[src/rtl/apb_pkg.sv]
// Shared types for the queued APB4 master: FSM state encoding and the
// command record carried through the command FIFO.
package apb_pkg;

    // Widest address/data/strobe a queued command can carry.
    localparam int CMD_ADDR_W = 32;
    localparam int CMD_DATA_W = 32;
    localparam int CMD_STRB_W = CMD_DATA_W / 8;

    typedef enum logic [1:0] {
        IDLE   = 2'd0,
        SETUP  = 2'd1,
        ACCESS = 2'd2,
        RESP   = 2'd3
    } apb_state_t;

    typedef struct packed {
        logic                  write;
        logic [CMD_ADDR_W-1:0] addr;
        logic [CMD_DATA_W-1:0] wdata;
        logic [CMD_STRB_W-1:0] strb;
    } apb_cmd_t;

endpackage

[src/rtl/apb_master_q_if.sv]
// Bundle of the command port, response port and APB fabric signals of
// apb_master_q. The master modport is the block's own view.
interface apb_master_q_if #(
    parameter int ADDR_W  = 32,
    parameter int DATA_W  = 32,
    parameter int NUM_SLV = 4
);
    localparam int STRB_W = DATA_W / 8;

    // command side
    logic                      cmd_valid;
    logic                      cmd_ready;
    logic                      cmd_write;
    logic [ADDR_W-1:0]         cmd_addr;
    logic [DATA_W-1:0]         cmd_wdata;
    logic [STRB_W-1:0]         cmd_strb;

    // response side
    logic                      rsp_valid;
    logic                      rsp_ready;
    logic [DATA_W-1:0]         rsp_rdata;
    logic                      rsp_slverr;
    logic                      rsp_timeout;

    // APB fabric
    logic [NUM_SLV-1:0]        PSEL;
    logic                      PENABLE;
    logic                      PWRITE;
    logic [ADDR_W-1:0]         PADDR;
    logic [DATA_W-1:0]         PWDATA;
    logic [STRB_W-1:0]         PSTRB;
    logic [NUM_SLV*DATA_W-1:0] PRDATA;
    logic [NUM_SLV-1:0]        PREADY;
    logic [NUM_SLV-1:0]        PSLVERR;

    modport master (
        input  cmd_valid, cmd_write, cmd_addr, cmd_wdata, cmd_strb,
        output cmd_ready,
        output rsp_valid, rsp_rdata, rsp_slverr, rsp_timeout,
        input  rsp_ready,
        output PSEL, PENABLE, PWRITE, PADDR, PWDATA, PSTRB,
        input  PRDATA, PREADY, PSLVERR
    );

    modport slave (
        output cmd_valid, cmd_write, cmd_addr, cmd_wdata, cmd_strb,
        input  cmd_ready,
        input  rsp_valid, rsp_rdata, rsp_slverr, rsp_timeout,
        output rsp_ready,
        input  PSEL, PENABLE, PWRITE, PADDR, PWDATA, PSTRB,
        output PRDATA, PREADY, PSLVERR
    );

endinterface

[src/rtl/apb_cmd_fifo.sv]
// Synchronous first-word-fall-through FIFO. The head entry is always
// visible on rdata; pushes into a full FIFO and pops from an empty one
// are ignored.
module apb_cmd_fifo #(
    parameter int WIDTH = 8,
    parameter int DEPTH = 4
) (
    input  logic                   clk,
    input  logic                   rst,
    input  logic                   push,
    input  logic [WIDTH-1:0]       wdata,
    input  logic                   pop,
    output logic [WIDTH-1:0]       rdata,
    output logic                   full,
    output logic                   empty,
    output logic [$clog2(DEPTH):0] count
);
    localparam int AW = $clog2(DEPTH);

    logic [WIDTH-1:0] mem [DEPTH];
    logic [AW-1:0]    wr_ptr;
    logic [AW-1:0]    rd_ptr;
    logic             do_push;
    logic             do_pop;

    assign full    = (count == (AW + 1)'(DEPTH));
    assign empty   = (count == '0);
    assign do_push = push && !full;
    assign do_pop  = pop && !empty;
    assign rdata   = mem[rd_ptr];

    // Entry storage; payload needs no reset.
    always_ff @(posedge clk) begin
        if (do_push) begin
            mem[wr_ptr] <= wdata;
        end
    end

    // Pointers and occupancy; depth is a power of two so pointers wrap.
    always_ff @(posedge clk or posedge rst) begin
        if (rst) begin
            wr_ptr <= '0;
            rd_ptr <= '0;
            count  <= '0;
        end else begin
            if (do_push) begin
                wr_ptr <= wr_ptr + 1'b1;
            end
            if (do_pop) begin
                rd_ptr <= rd_ptr + 1'b1;
            end
            case ({do_push, do_pop})
                2'b10:   count <= count + 1'b1;
                2'b01:   count <= count - 1'b1;
                default: count <= count;
            endcase
        end
    end

endmodule

[src/rtl/apb_master_q.sv]
// Queued APB4 master. Commands are buffered in a FIFO, decoded to one
// PSEL line from an address field, and run as SETUP/ACCESS transfers with
// an optional wait-state timeout. Every command yields one response.
module apb_master_q
    import apb_pkg::*;
#(
    parameter int ADDR_W     = 32,
    parameter int DATA_W     = 32,
    parameter int NUM_SLV    = 4,
    parameter int SEL_LSB    = 12,
    parameter int FIFO_DEPTH = 4,
    parameter int TIMEOUT    = 16
) (
    input  logic                 PCLK,
    input  logic                 PRESET,
    apb_master_q_if.master       bus
);
    localparam int STRB_W  = DATA_W / 8;
    localparam int IDX_W   = (NUM_SLV > 1) ? $clog2(NUM_SLV) : 1;
    localparam int CMD_W   = $bits(apb_cmd_t);
    localparam int CNT_W   = $clog2(FIFO_DEPTH) + 1;
    localparam int TO_W    = (TIMEOUT > 2) ? $clog2(TIMEOUT) : 1;
    localparam int TO_LAST = (TIMEOUT > 0) ? TIMEOUT - 1 : 0;
    localparam bit TO_EN   = (TIMEOUT != 0);

    // FIFO plumbing
    apb_cmd_t         cmd_in;
    apb_cmd_t         head;
    logic [CMD_W-1:0] head_bits;
    logic             push;
    logic             pop;
    logic             fifo_full;
    logic             fifo_empty;
    logic [CNT_W-1:0] fifo_count;

    // Decoded head of queue
    logic [ADDR_W-1:0]  head_addr;
    logic [DATA_W-1:0]  head_wdata;
    logic [STRB_W-1:0]  head_strb;
    logic [IDX_W-1:0]   head_idx;
    logic               head_bad;
    logic [NUM_SLV-1:0] head_onehot;

    // Transfer and response registers
    apb_state_t         state;
    logic [IDX_W-1:0]   idx_r;
    logic [TO_W-1:0]    wait_cnt;
    logic [NUM_SLV-1:0] psel_r;
    logic               penable_r;
    logic               pwrite_r;
    logic [ADDR_W-1:0]  paddr_r;
    logic [DATA_W-1:0]  pwdata_r;
    logic [STRB_W-1:0]  pstrb_r;
    logic               rsp_valid_r;
    logic [DATA_W-1:0]  rsp_rdata_r;
    logic               rsp_slverr_r;
    logic               rsp_timeout_r;

    // Selected completer's return signals
    logic [DATA_W-1:0]  prdata_sel;
    logic               pready_sel;
    logic               pslverr_sel;
    logic               timed_out;

    assign push = bus.cmd_valid && !fifo_full;
    assign pop  = (state == IDLE) && !fifo_empty;

    // Pack the incoming command into the queued record.
    always_comb begin
        cmd_in       = '0;
        cmd_in.write = bus.cmd_write;
        cmd_in.addr  = CMD_ADDR_W'(bus.cmd_addr);
        cmd_in.wdata = CMD_DATA_W'(bus.cmd_wdata);
        cmd_in.strb  = CMD_STRB_W'(bus.cmd_strb);
    end

    apb_cmd_fifo #(
        .WIDTH (CMD_W),
        .DEPTH (FIFO_DEPTH)
    ) u_cmd_fifo (
        .clk   (PCLK),
        .rst   (PRESET),
        .push  (push),
        .wdata (cmd_in),
        .pop   (pop),
        .rdata (head_bits),
        .full  (fifo_full),
        .empty (fifo_empty),
        .count (fifo_count)
    );

    assign head       = apb_cmd_t'(head_bits);
    assign head_addr  = ADDR_W'(head.addr);
    assign head_wdata = DATA_W'(head.wdata);
    assign head_strb  = STRB_W'(head.strb);
    assign head_idx   = head_addr[SEL_LSB +: IDX_W];
    assign head_bad   = ({1'b0, head_idx} >= (IDX_W + 1)'(NUM_SLV));

    // One-hot select for the head command's completer.
    always_comb begin
        head_onehot = '0;
        for (int i = 0; i < NUM_SLV; i++) begin
            head_onehot[i] = (head_idx == IDX_W'(i));
        end
    end

    // Return-path mux steered only by the latched index.
    always_comb begin
        prdata_sel  = '0;
        pready_sel  = 1'b0;
        pslverr_sel = 1'b0;
        for (int i = 0; i < NUM_SLV; i++) begin
            if (idx_r == IDX_W'(i)) begin
                prdata_sel  = bus.PRDATA[i*DATA_W +: DATA_W];
                pready_sel  = bus.PREADY[i];
                pslverr_sel = bus.PSLVERR[i];
            end
        end
    end

    assign timed_out = TO_EN && (wait_cnt == TO_W'(TO_LAST));

    // Transfer FSM with registered APB and response outputs.
    always_ff @(posedge PCLK or posedge PRESET) begin
        if (PRESET) begin
            state         <= IDLE;
            idx_r         <= '0;
            wait_cnt      <= '0;
            psel_r        <= '0;
            penable_r     <= 1'b0;
            pwrite_r      <= 1'b0;
            paddr_r       <= '0;
            pwdata_r      <= '0;
            pstrb_r       <= '0;
            rsp_valid_r   <= 1'b0;
            rsp_rdata_r   <= '0;
            rsp_slverr_r  <= 1'b0;
            rsp_timeout_r <= 1'b0;
        end else begin
            case (state)
                IDLE: begin
                    if (!fifo_empty) begin
                        idx_r <= head_idx;
                        if (head_bad) begin
                            // No completer at this index: answer without
                            // touching the bus so PADDR etc. keep their values.
                            rsp_valid_r   <= 1'b1;
                            rsp_rdata_r   <= '0;
                            rsp_slverr_r  <= 1'b1;
                            rsp_timeout_r <= 1'b0;
                            state         <= RESP;
                        end else begin
                            psel_r   <= head_onehot;
                            pwrite_r <= head.write;
                            paddr_r  <= head_addr;
                            pwdata_r <= head_wdata;
                            pstrb_r  <= head.write ? head_strb : '0;
                            state    <= SETUP;
                        end
                    end
                end
                SETUP: begin
                    penable_r <= 1'b1;
                    wait_cnt  <= '0;
                    state     <= ACCESS;
                end
                ACCESS: begin
                    if (pready_sel) begin
                        psel_r        <= '0;
                        penable_r     <= 1'b0;
                        rsp_valid_r   <= 1'b1;
                        rsp_rdata_r   <= (!pwrite_r && !pslverr_sel) ? prdata_sel : '0;
                        rsp_slverr_r  <= pslverr_sel;
                        rsp_timeout_r <= 1'b0;
                        state         <= RESP;
                    end else if (timed_out) begin
                        psel_r        <= '0;
                        penable_r     <= 1'b0;
                        rsp_valid_r   <= 1'b1;
                        rsp_rdata_r   <= '0;
                        rsp_slverr_r  <= 1'b0;
                        rsp_timeout_r <= 1'b1;
                        state         <= RESP;
                    end else begin
                        wait_cnt <= wait_cnt + 1'b1;
                    end
                end
                RESP: begin
                    if (bus.rsp_ready) begin
                        rsp_valid_r <= 1'b0;
                        state       <= IDLE;
                    end
                end
                default: state <= IDLE;
            endcase
        end
    end

    assign bus.cmd_ready   = (fifo_count != CNT_W'(FIFO_DEPTH));
    assign bus.rsp_valid   = rsp_valid_r;
    assign bus.rsp_rdata   = rsp_rdata_r;
    assign bus.rsp_slverr  = rsp_slverr_r;
    assign bus.rsp_timeout = rsp_timeout_r;
    assign bus.PSEL        = psel_r;
    assign bus.PENABLE     = penable_r;
    assign bus.PWRITE      = pwrite_r;
    assign bus.PADDR       = paddr_r;
    assign bus.PWDATA      = pwdata_r;
    assign bus.PSTRB       = pstrb_r;

endmodule

[src/flat_wrapper.sv]
// flat-port wrapper written by rule: the top's interface ports become plain ports
module apb_master_q_flat import apb_pkg::*;
#(
    parameter int ADDR_W     = 32,
    parameter int DATA_W     = 32,
    parameter int NUM_SLV    = 4,
    parameter int SEL_LSB    = 12,
    parameter int FIFO_DEPTH = 4,
    parameter int TIMEOUT    = 16
)
  (PCLK, PRESET, bus_cmd_valid, bus_cmd_write, bus_cmd_addr, bus_cmd_wdata, bus_cmd_strb, bus_cmd_ready, bus_rsp_valid, bus_rsp_rdata, bus_rsp_slverr, bus_rsp_timeout, bus_rsp_ready, bus_PSEL, bus_PENABLE, bus_PWRITE, bus_PADDR, bus_PWDATA, bus_PSTRB, bus_PRDATA, bus_PREADY, bus_PSLVERR);
  apb_master_q_if #(.ADDR_W(ADDR_W), .DATA_W(DATA_W), .NUM_SLV(NUM_SLV)) bus_i ();
  input  logic PCLK;
  input  logic PRESET;
  input wire logic [$bits(bus_i.cmd_valid)-1:0] bus_cmd_valid;
  input wire logic [$bits(bus_i.cmd_write)-1:0] bus_cmd_write;
  input wire logic [$bits(bus_i.cmd_addr)-1:0] bus_cmd_addr;
  input wire logic [$bits(bus_i.cmd_wdata)-1:0] bus_cmd_wdata;
  input wire logic [$bits(bus_i.cmd_strb)-1:0] bus_cmd_strb;
  output wire logic [$bits(bus_i.cmd_ready)-1:0] bus_cmd_ready;
  output wire logic [$bits(bus_i.rsp_valid)-1:0] bus_rsp_valid;
  output wire logic [$bits(bus_i.rsp_rdata)-1:0] bus_rsp_rdata;
  output wire logic [$bits(bus_i.rsp_slverr)-1:0] bus_rsp_slverr;
  output wire logic [$bits(bus_i.rsp_timeout)-1:0] bus_rsp_timeout;
  input wire logic [$bits(bus_i.rsp_ready)-1:0] bus_rsp_ready;
  output wire logic [$bits(bus_i.PSEL)-1:0] bus_PSEL;
  output wire logic [$bits(bus_i.PENABLE)-1:0] bus_PENABLE;
  output wire logic [$bits(bus_i.PWRITE)-1:0] bus_PWRITE;
  output wire logic [$bits(bus_i.PADDR)-1:0] bus_PADDR;
  output wire logic [$bits(bus_i.PWDATA)-1:0] bus_PWDATA;
  output wire logic [$bits(bus_i.PSTRB)-1:0] bus_PSTRB;
  input wire logic [$bits(bus_i.PRDATA)-1:0] bus_PRDATA;
  input wire logic [$bits(bus_i.PREADY)-1:0] bus_PREADY;
  input wire logic [$bits(bus_i.PSLVERR)-1:0] bus_PSLVERR;
  assign bus_i.cmd_valid = bus_cmd_valid;
  assign bus_i.cmd_write = bus_cmd_write;
  assign bus_i.cmd_addr = bus_cmd_addr;
  assign bus_i.cmd_wdata = bus_cmd_wdata;
  assign bus_i.cmd_strb = bus_cmd_strb;
  assign bus_cmd_ready = bus_i.cmd_ready;
  assign bus_rsp_valid = bus_i.rsp_valid;
  assign bus_rsp_rdata = bus_i.rsp_rdata;
  assign bus_rsp_slverr = bus_i.rsp_slverr;
  assign bus_rsp_timeout = bus_i.rsp_timeout;
  assign bus_i.rsp_ready = bus_rsp_ready;
  assign bus_PSEL = bus_i.PSEL;
  assign bus_PENABLE = bus_i.PENABLE;
  assign bus_PWRITE = bus_i.PWRITE;
  assign bus_PADDR = bus_i.PADDR;
  assign bus_PWDATA = bus_i.PWDATA;
  assign bus_PSTRB = bus_i.PSTRB;
  assign bus_i.PRDATA = bus_PRDATA;
  assign bus_i.PREADY = bus_PREADY;
  assign bus_i.PSLVERR = bus_PSLVERR;
  apb_master_q #(.ADDR_W(ADDR_W), .DATA_W(DATA_W), .NUM_SLV(NUM_SLV), .SEL_LSB(SEL_LSB), .FIFO_DEPTH(FIFO_DEPTH), .TIMEOUT(TIMEOUT)) u_core (.PCLK(PCLK), .PRESET(PRESET), .bus(bus_i));
endmodule
[config.mk]
export PLATFORM = asap7
export DESIGN_NAME = apb_master_q_flat
export DESIGN_NICKNAME = d
export VERILOG_FILES = /design/src/rtl/apb_pkg.sv /design/src/rtl/apb_master_q_if.sv /design/src/rtl/apb_cmd_fifo.sv /design/src/rtl/apb_master_q.sv /design/src/flat_wrapper.sv
export SDC_FILE = /design/constraint.sdc
export NUM_CORES = 1
export LEC_CHECK = 0
export BUFFER_PORTS_ARGS = -buffer_cell BUFx2_ASAP7_75t_R
export CORE_ASPECT_RATIO = 0.9
export CORE_MARGIN = 1
export CORE_UTILIZATION = 45
export CORNER = WC
export DETAILED_ROUTE_END_ITERATION = 8
export GPL_ROUTABILITY_DRIVEN = 1
export HOLD_SLACK_MARGIN = 6.0
export PLACE_DENSITY = 0.73
export SLEW_MARGIN = 10
export SYNTH_ARGS = -nofsm -noshare
export SYNTH_HDL_FRONTEND = slang
export SYNTH_SLANG_ARGS = --single-unit
export TNS_END_PERCENT = 50
[constraint.sdc]
# times in ps, capacitances in fF
create_clock -name PCLK -period 721 [get_ports PCLK]
set_input_delay 0 -clock PCLK [delete_from_list [all_inputs] [get_ports PCLK]]
set_output_delay 0 -clock PCLK [all_outputs]
set_load 2 [all_outputs]
Word-level counts from Yosys, hierarchy flattened
Memories as Yosys holds them, arrays and structs flattened.
Index checks and enable logic that the tools add are counted.
Storage, ports and cells
  register bits after elaboration: 124
  bits in writable memories: 276
  bits of input ports: 209
  memories kept: 1
Cells by class
  $add $sub $neg: 5
  equality and inequality tests: 19
  mux-type cells: 40
  bitwise operators: 1
  reductions and logical operators: 25
Memories
  u_core.u_cmd_fifo.mem: words 4, bits a word 69, read ports 1, clocked after memory_dff 0, wr ports 1, line apb_cmd_fifo.sv:20  | logic [WIDTH-1:0] mem [DEPTH];
Operators by type and width (number)
  32-bit two-way mux: 7
  4-bit two-way mux: 6
  1-bit two-way mux: 17
  4-bit case mux with 2 select lines: 2
  2-bit == test, second input constant: 7
  3-bit AND reduction: 4
  2-bit nonzero test: 5
  2-bit by 1-bit == test with 1-bit output, second input constant: 4
  2-bit two-way mux: 4
  2-bit != test, second input constant: 4
  2-bit case mux with 4 select lines: 1
  2-bit logical NOT: 3
  3-bit case mux with 2 select lines: 1
  2-bit AND reduction: 3
  1-bit logical AND: 5
  2-bit by 1-bit adder with 2-bit output, second input constant: 2
  4-bit by 1-bit adder with 4-bit output, second input constant: 1
  4-bit == test, second input constant: 1
  1-bit logical NOT: 4
  1-bit case mux with 2 select lines: 2
  3-bit by 1-bit adder with 3-bit output, second input constant: 1
  3-bit == test, second input constant: 1
  3-bit logical NOT: 1
  3-bit by 1-bit != test with 1-bit output, second input constant: 1
  other kinds (3): 3

Longest topological paths before layout
  depth in word-level cells: 9
  mapped depth: 8

Modules after synthesis
A second synthesis with hierarchy kept.
Second synthesis, totals
  cells, all modules: 2185
  area, all modules: 279.455 um^2
By module, submodules not included
  apb_cmd_fifo: instances 1, cells each 1482, area an instance 185.545 um^2, seq. area each 83.135 um^2
  apb_master_q: instances 1, cells each 703, area an instance 93.910 um^2, seq. area each 43.594 um^2

Least setup slack after synthesis
No wires, ideal clock.
  path type: register to register
  start: register u_core.wait_cnt[0]
  end: register u_core.rsp_rdata_r[16], in the netlist u_core.bus.rsp_rdata[16]
  arrival: 387.4 ps
  data required time: 688.0 ps
  setup slack: 300.7 ps
  cell stages (with the launch flop): 7
  buffers on the path: 2
  clock period less this slack: 420.3 ps
  cell sequence: DFFASRHQNx1 NOR2x1 AND5x2 AOI221x1 BUFx6f AO32x1 BUFx3
Between the ends
  cells in the longest elaborated chain, start to end: 3
RTL lines
  from (decl): line apb_master_q.sv:47  | logic [TO_W-1:0] wait_cnt;
  from (signal assigned): line apb_master_q.sv:185  | wait_cnt <= wait_cnt + 1'b1;
  4-bit == test: line apb_master_q.sv:121  | assign timed_out = TO_EN && (wait_cnt == TO_W'(TO_LAST));
  2-bit nonzero test (no line)
  2-bit AND reduction (no line)
  to (signal assigned): line apb_master_q.sv:172  | rsp_rdata_r <= (!pwrite_r && !pslverr_sel) ? prdata_sel : '0;
  to (decl): line apb_master_q.sv:55  | logic [DATA_W-1:0] rsp_rdata_r;
Every way passes these cells.
A chain may end at the register's enable or synchronous reset.

==> results.py <==
metrics = {
    "drt": {
        "wl_m2_um": 2530,
        "wl_per_cell_um": 2.24,
        "m3WireLength_um": 3670,
        "wl_um": 7310,
        "firstDrtPassIters": 4,
        "vias": 23500,
        "vias_per_cell": 7.22,
        "drc": 0,
        "final_antenna_net_count": 0,
        "first_iter_violations": 740,
        "wl_m4_um": 867,
    },
    "pwr": {
        "vdd_drop_max_mv": 4.07,
        "p_leak_nw": 3730,
        "clockPowerShare_pct": 12.5,
        "pwr-share-comb_pct": 51.9,
        "sequentialPowerShare_pct": 35.7,
        "internal_power_mw": 1.94,
        "swShare_pct": 36.4,
        "cellPowerDensity_mw_per_mm2": 8630,
        "power_switching_mw": 1.11,
    },
    "sta": {
        "rsz0062_at_grt": "false",
        "post-route-min-period_ps": 625,
        "slew_viol_final": 0,
        "hold_viol": 0,
        "finalSetupViolCount": 0,
        "fmax_ghz": 1.60,
        "setup_tns_ps": 0,
        "worst_slew_pin_slew_ps": 272,
        "fin_crit_sh_pct": 86.7,
        "max-slew-margin-rel_pct": 14.8,
        "fin_skew_ps": 14.2,
    },
    "floorplanning": {
        "dieArea_sq_um": 733,
        "coreArea_sq_um": 620,
        "start_util_pct": 45.6,
        "die_y_um": 25.8,
        "row_count": 87,
        "die_x_um": 28.4,
        "ioPinCount": 319,
    },
    "final_layout": {
        "final_cells": 3257,
        "seq_area_sq_um": 127,
        "nNetsFinal": 3232,
        "synthToLayoutAreaGrowth_pct": 25.2,
        "fin_area_sq_um": 354,
        "final_common_cell": "BUFx2",
        "fill_cells": 3017,
        "insertedDiodeCount": 0,
        "multi_input_comb_area_sq_um": 125,
        "final_util_pct": 57.1,
        "drive_above_1_share_pct": 39.5,
        "final_cell_mix": "BUFx2 (880), INVx1 (322), AO21x1 (288)",
    },
    "synth": {
        "ys_ff_latch": 398,
        "syn_inst": 2195,
        "ys_types": 37,
        "synth_area_leaders": "DFFHQNx1 (28%), DFFASRHQNx1 (16%), AO21x1 (8.9%)",
        "synth-seq-area-share_pct": 44.8,
        "yosysTopAreaCellShare_pct": 28.4,
        "synth_area_leader_cell": "DFFHQNx1",
        "avgSynthCellArea_sq_um": 0.129,
        "synth_flop_cell": "DFFHQNx1",
        "synthArstFlopShare_pct": 30.7,
        "synthesis.area_sq_um": 283,
        "yosysWarnings": 1,
    },
    "worst_setup_path": {
        "cp.arrival_ps": 720,
        "crit_chain": "BUFx6f, BUFx24, BUFx24, NAND2x1, OA211x2, BUFx2, NOR2x1, BUFx2, AO32x1, BUFx2",
        "cp_num_cells": 10,
        "cp_slowest_cell": "DFFASRHQNx1",
        "cp-end-kind": "flop",
        "max_stage_delay_ps": 174,
        "reg2reg_depth": 10,
        "path_class": "flop to flop",
        "startpoint_type": "flop",
        "cp.required_ps": 815,
        "cp_max_fo": 55,
        "crit_family": "buffers and inverters",
        "cp_num_buf_inv": 6,
        "critPathMostFrequentCell": "BUFx2",
    },
    "clock_tree": {
        "cts_resized": 0,
        "clkTransAtPathRegs_ps": 25,
        "cts_sinks": 398,
        "cts_buffers": 23,
        "clockBufferDepth": 3,
        "post-cts-setup-buffers": 0,
        "clock_latency_ps": 133,
        "clockRootBuffer": "BUFx8",
        "h-tree-depth": 1,
        "cts_tree": "built",
    },
    "grt": {
        "grt_pass1_wl_um": 11200,
        "grt_usage_pct": 11.6,
        "overflow": 0,
        "grt_max_degree": 112,
        "grt_pass1_vias": 21600,
    },
    "placed_design": {
        "port_buffers": 318,
        "gp_congestion": 0.578,
        "place_inst": 2671,
        "placedInstanceArea_sq_um": 305,
        "dp_hpwl_um": 4550,
    },
    "run_status": {
        "outcome": "complete, no violations",
    },
    "flow_run": {
        "cap_violations": 0,
    },
    "worst_hold_path": {
        "holdPathStages": 6,
        "min_path_type": "input pin to flop",
    },
}
[cell type report]
type | count | area share (%)
sequential | 398 | 35.8
multi-input combinational | 1251 | 35.2
timing repair buffer | 899 | 18.9
inverter | 328 | 4.11
clock buffer | 35 | 2.51
tap | 218 | 1.79
tie | 122 | 1.51
clock inverter | 6 | 0.148
[synth_stat cells, types with 3 or more instances]
cell type	n
BUFx3	44
AND3x1	197
OA21x2	131
OR3x1	10
AO21x1	288
BUFx2	166
BUFx6f	6
AND2x2	7
OR2x2	3
NOR2x1	42
AO221x1	54
AND4x1	5
INVx1	325
XNOR2x2	7
DFFHQNx1	276
DFFASRHQNx1	122
NAND2x1	210
OA211x2	97
AOI21x1	142
AO22x1	6
AO211x2	4
AO32x1	34
[registers in the layout, summed over array words and instances, names as in the netlist]
register	count
u_core.u_cmd_fifo.rd_ptr	2
u_core.bus.rsp_valid	1
u_core.bus.PADDR	32
u_core.u_cmd_fifo.mem	276
u_core.bus.rsp_slverr	1
u_core.wait_cnt	4
u_core.bus.PWRITE	1
u_core.u_cmd_fifo.wr_ptr	2
u_core.bus.PENABLE	1
u_core.state	2
u_core.u_cmd_fifo.count	3
u_core.bus.PSTRB	4
u_core.bus.PSEL	4
u_core.bus.PWDATA	32
u_core.bus.rsp_timeout	1
u_core.bus.rsp_rdata	32
[worst reg2reg max path: stages (launching register included)]
cell and delay, ps:
DFFASRHQNx1 174, BUFx6f 67, BUFx24 45, BUFx24 62, NAND2x1 43, OA211x2 55
BUFx2 33, NOR2x1 15, BUFx2 28, AO32x1 36, BUFx2 30
[what timing repair did]
action,CTS,global route
hold buffers,543,0
endpoints found under the hold margin,353,0
endpoints found under the setup margin,0,0
[worst paths after layout]
check	start	endpoint	slack (ps)
worst max register to register	u_core.bus.PADDR[13]	u_core.bus.rsp_rdata[25]	96
worst min register to register	u_core.bus.rsp_timeout	u_core.bus.rsp_timeout	86
min in group asynchronous	PRESET	u_core.bus.rsp_rdata[13]	29
worst max-delay path	u_core.bus.PADDR[13]	u_core.bus.rsp_rdata[25]	96
worst min-delay path	bus_cmd_wdata[16]	u_core.u_cmd_fifo.mem[1][20]	12
max in group asynchronous	PRESET	u_core.bus.PADDR[21]	606
[power by group through the flow]
stage          registers (mW)  clock network, mW  logic, mW
2_1_floorplan            1.09                  0       1.24
3_3_place_gp             1.10                  0       1.37
3_5_place_dp             1.11                  0       1.39
4_1_cts                  1.09              0.383       1.56
5_1_grt                  1.10              0.397       1.66
6_report                 1.09              0.381       1.59
[through the flow]
step | setup WS (ps) | total power, mW | hold slack (ps)
final | 95.7 | 3.06 | 11.8
after detailed placement | 162 | 2.50 | 34.6
after global placement | 172 | 2.47 | 34.5
after CTS | 124 | 3.04 | 6.02
after global routing | 90.4 | 3.16 | 6.91
after floorplan | 143 | 2.33 | 12.7
[cell families (layout without fill, tap and decap cells)]
kind of cell              Yosys count  count (layout)  synth area share [%]
DFF                               398             398                  44.8
xor gates and xnor gates            7               7                 0.397
other                               1             122                0.0155
AOI/OAI and AO/OA                 763             763                  28.6
and+or+nand+nor                   481             481                  15.1
buffers and inverters             545            1268                  11.1
[routing by layer]
| layer | vias up | GRT usage, % | part of all wire, % |
|---|---|---|---|
| M1 | 8865 | - | - |
| M2 | 12800 | 27.3 | 35 |
| M3 | 1639 | 24.7 | 50 |
| M4 | 251 | 2.25 | 12 |
| M5 | 2 | 2.24 | 3.2 |
| M6 | 0 | 0 | 0.082 |
| M7 | - | 0 | 0 |
Note: power is estimated with default switching activity, not from simulation.
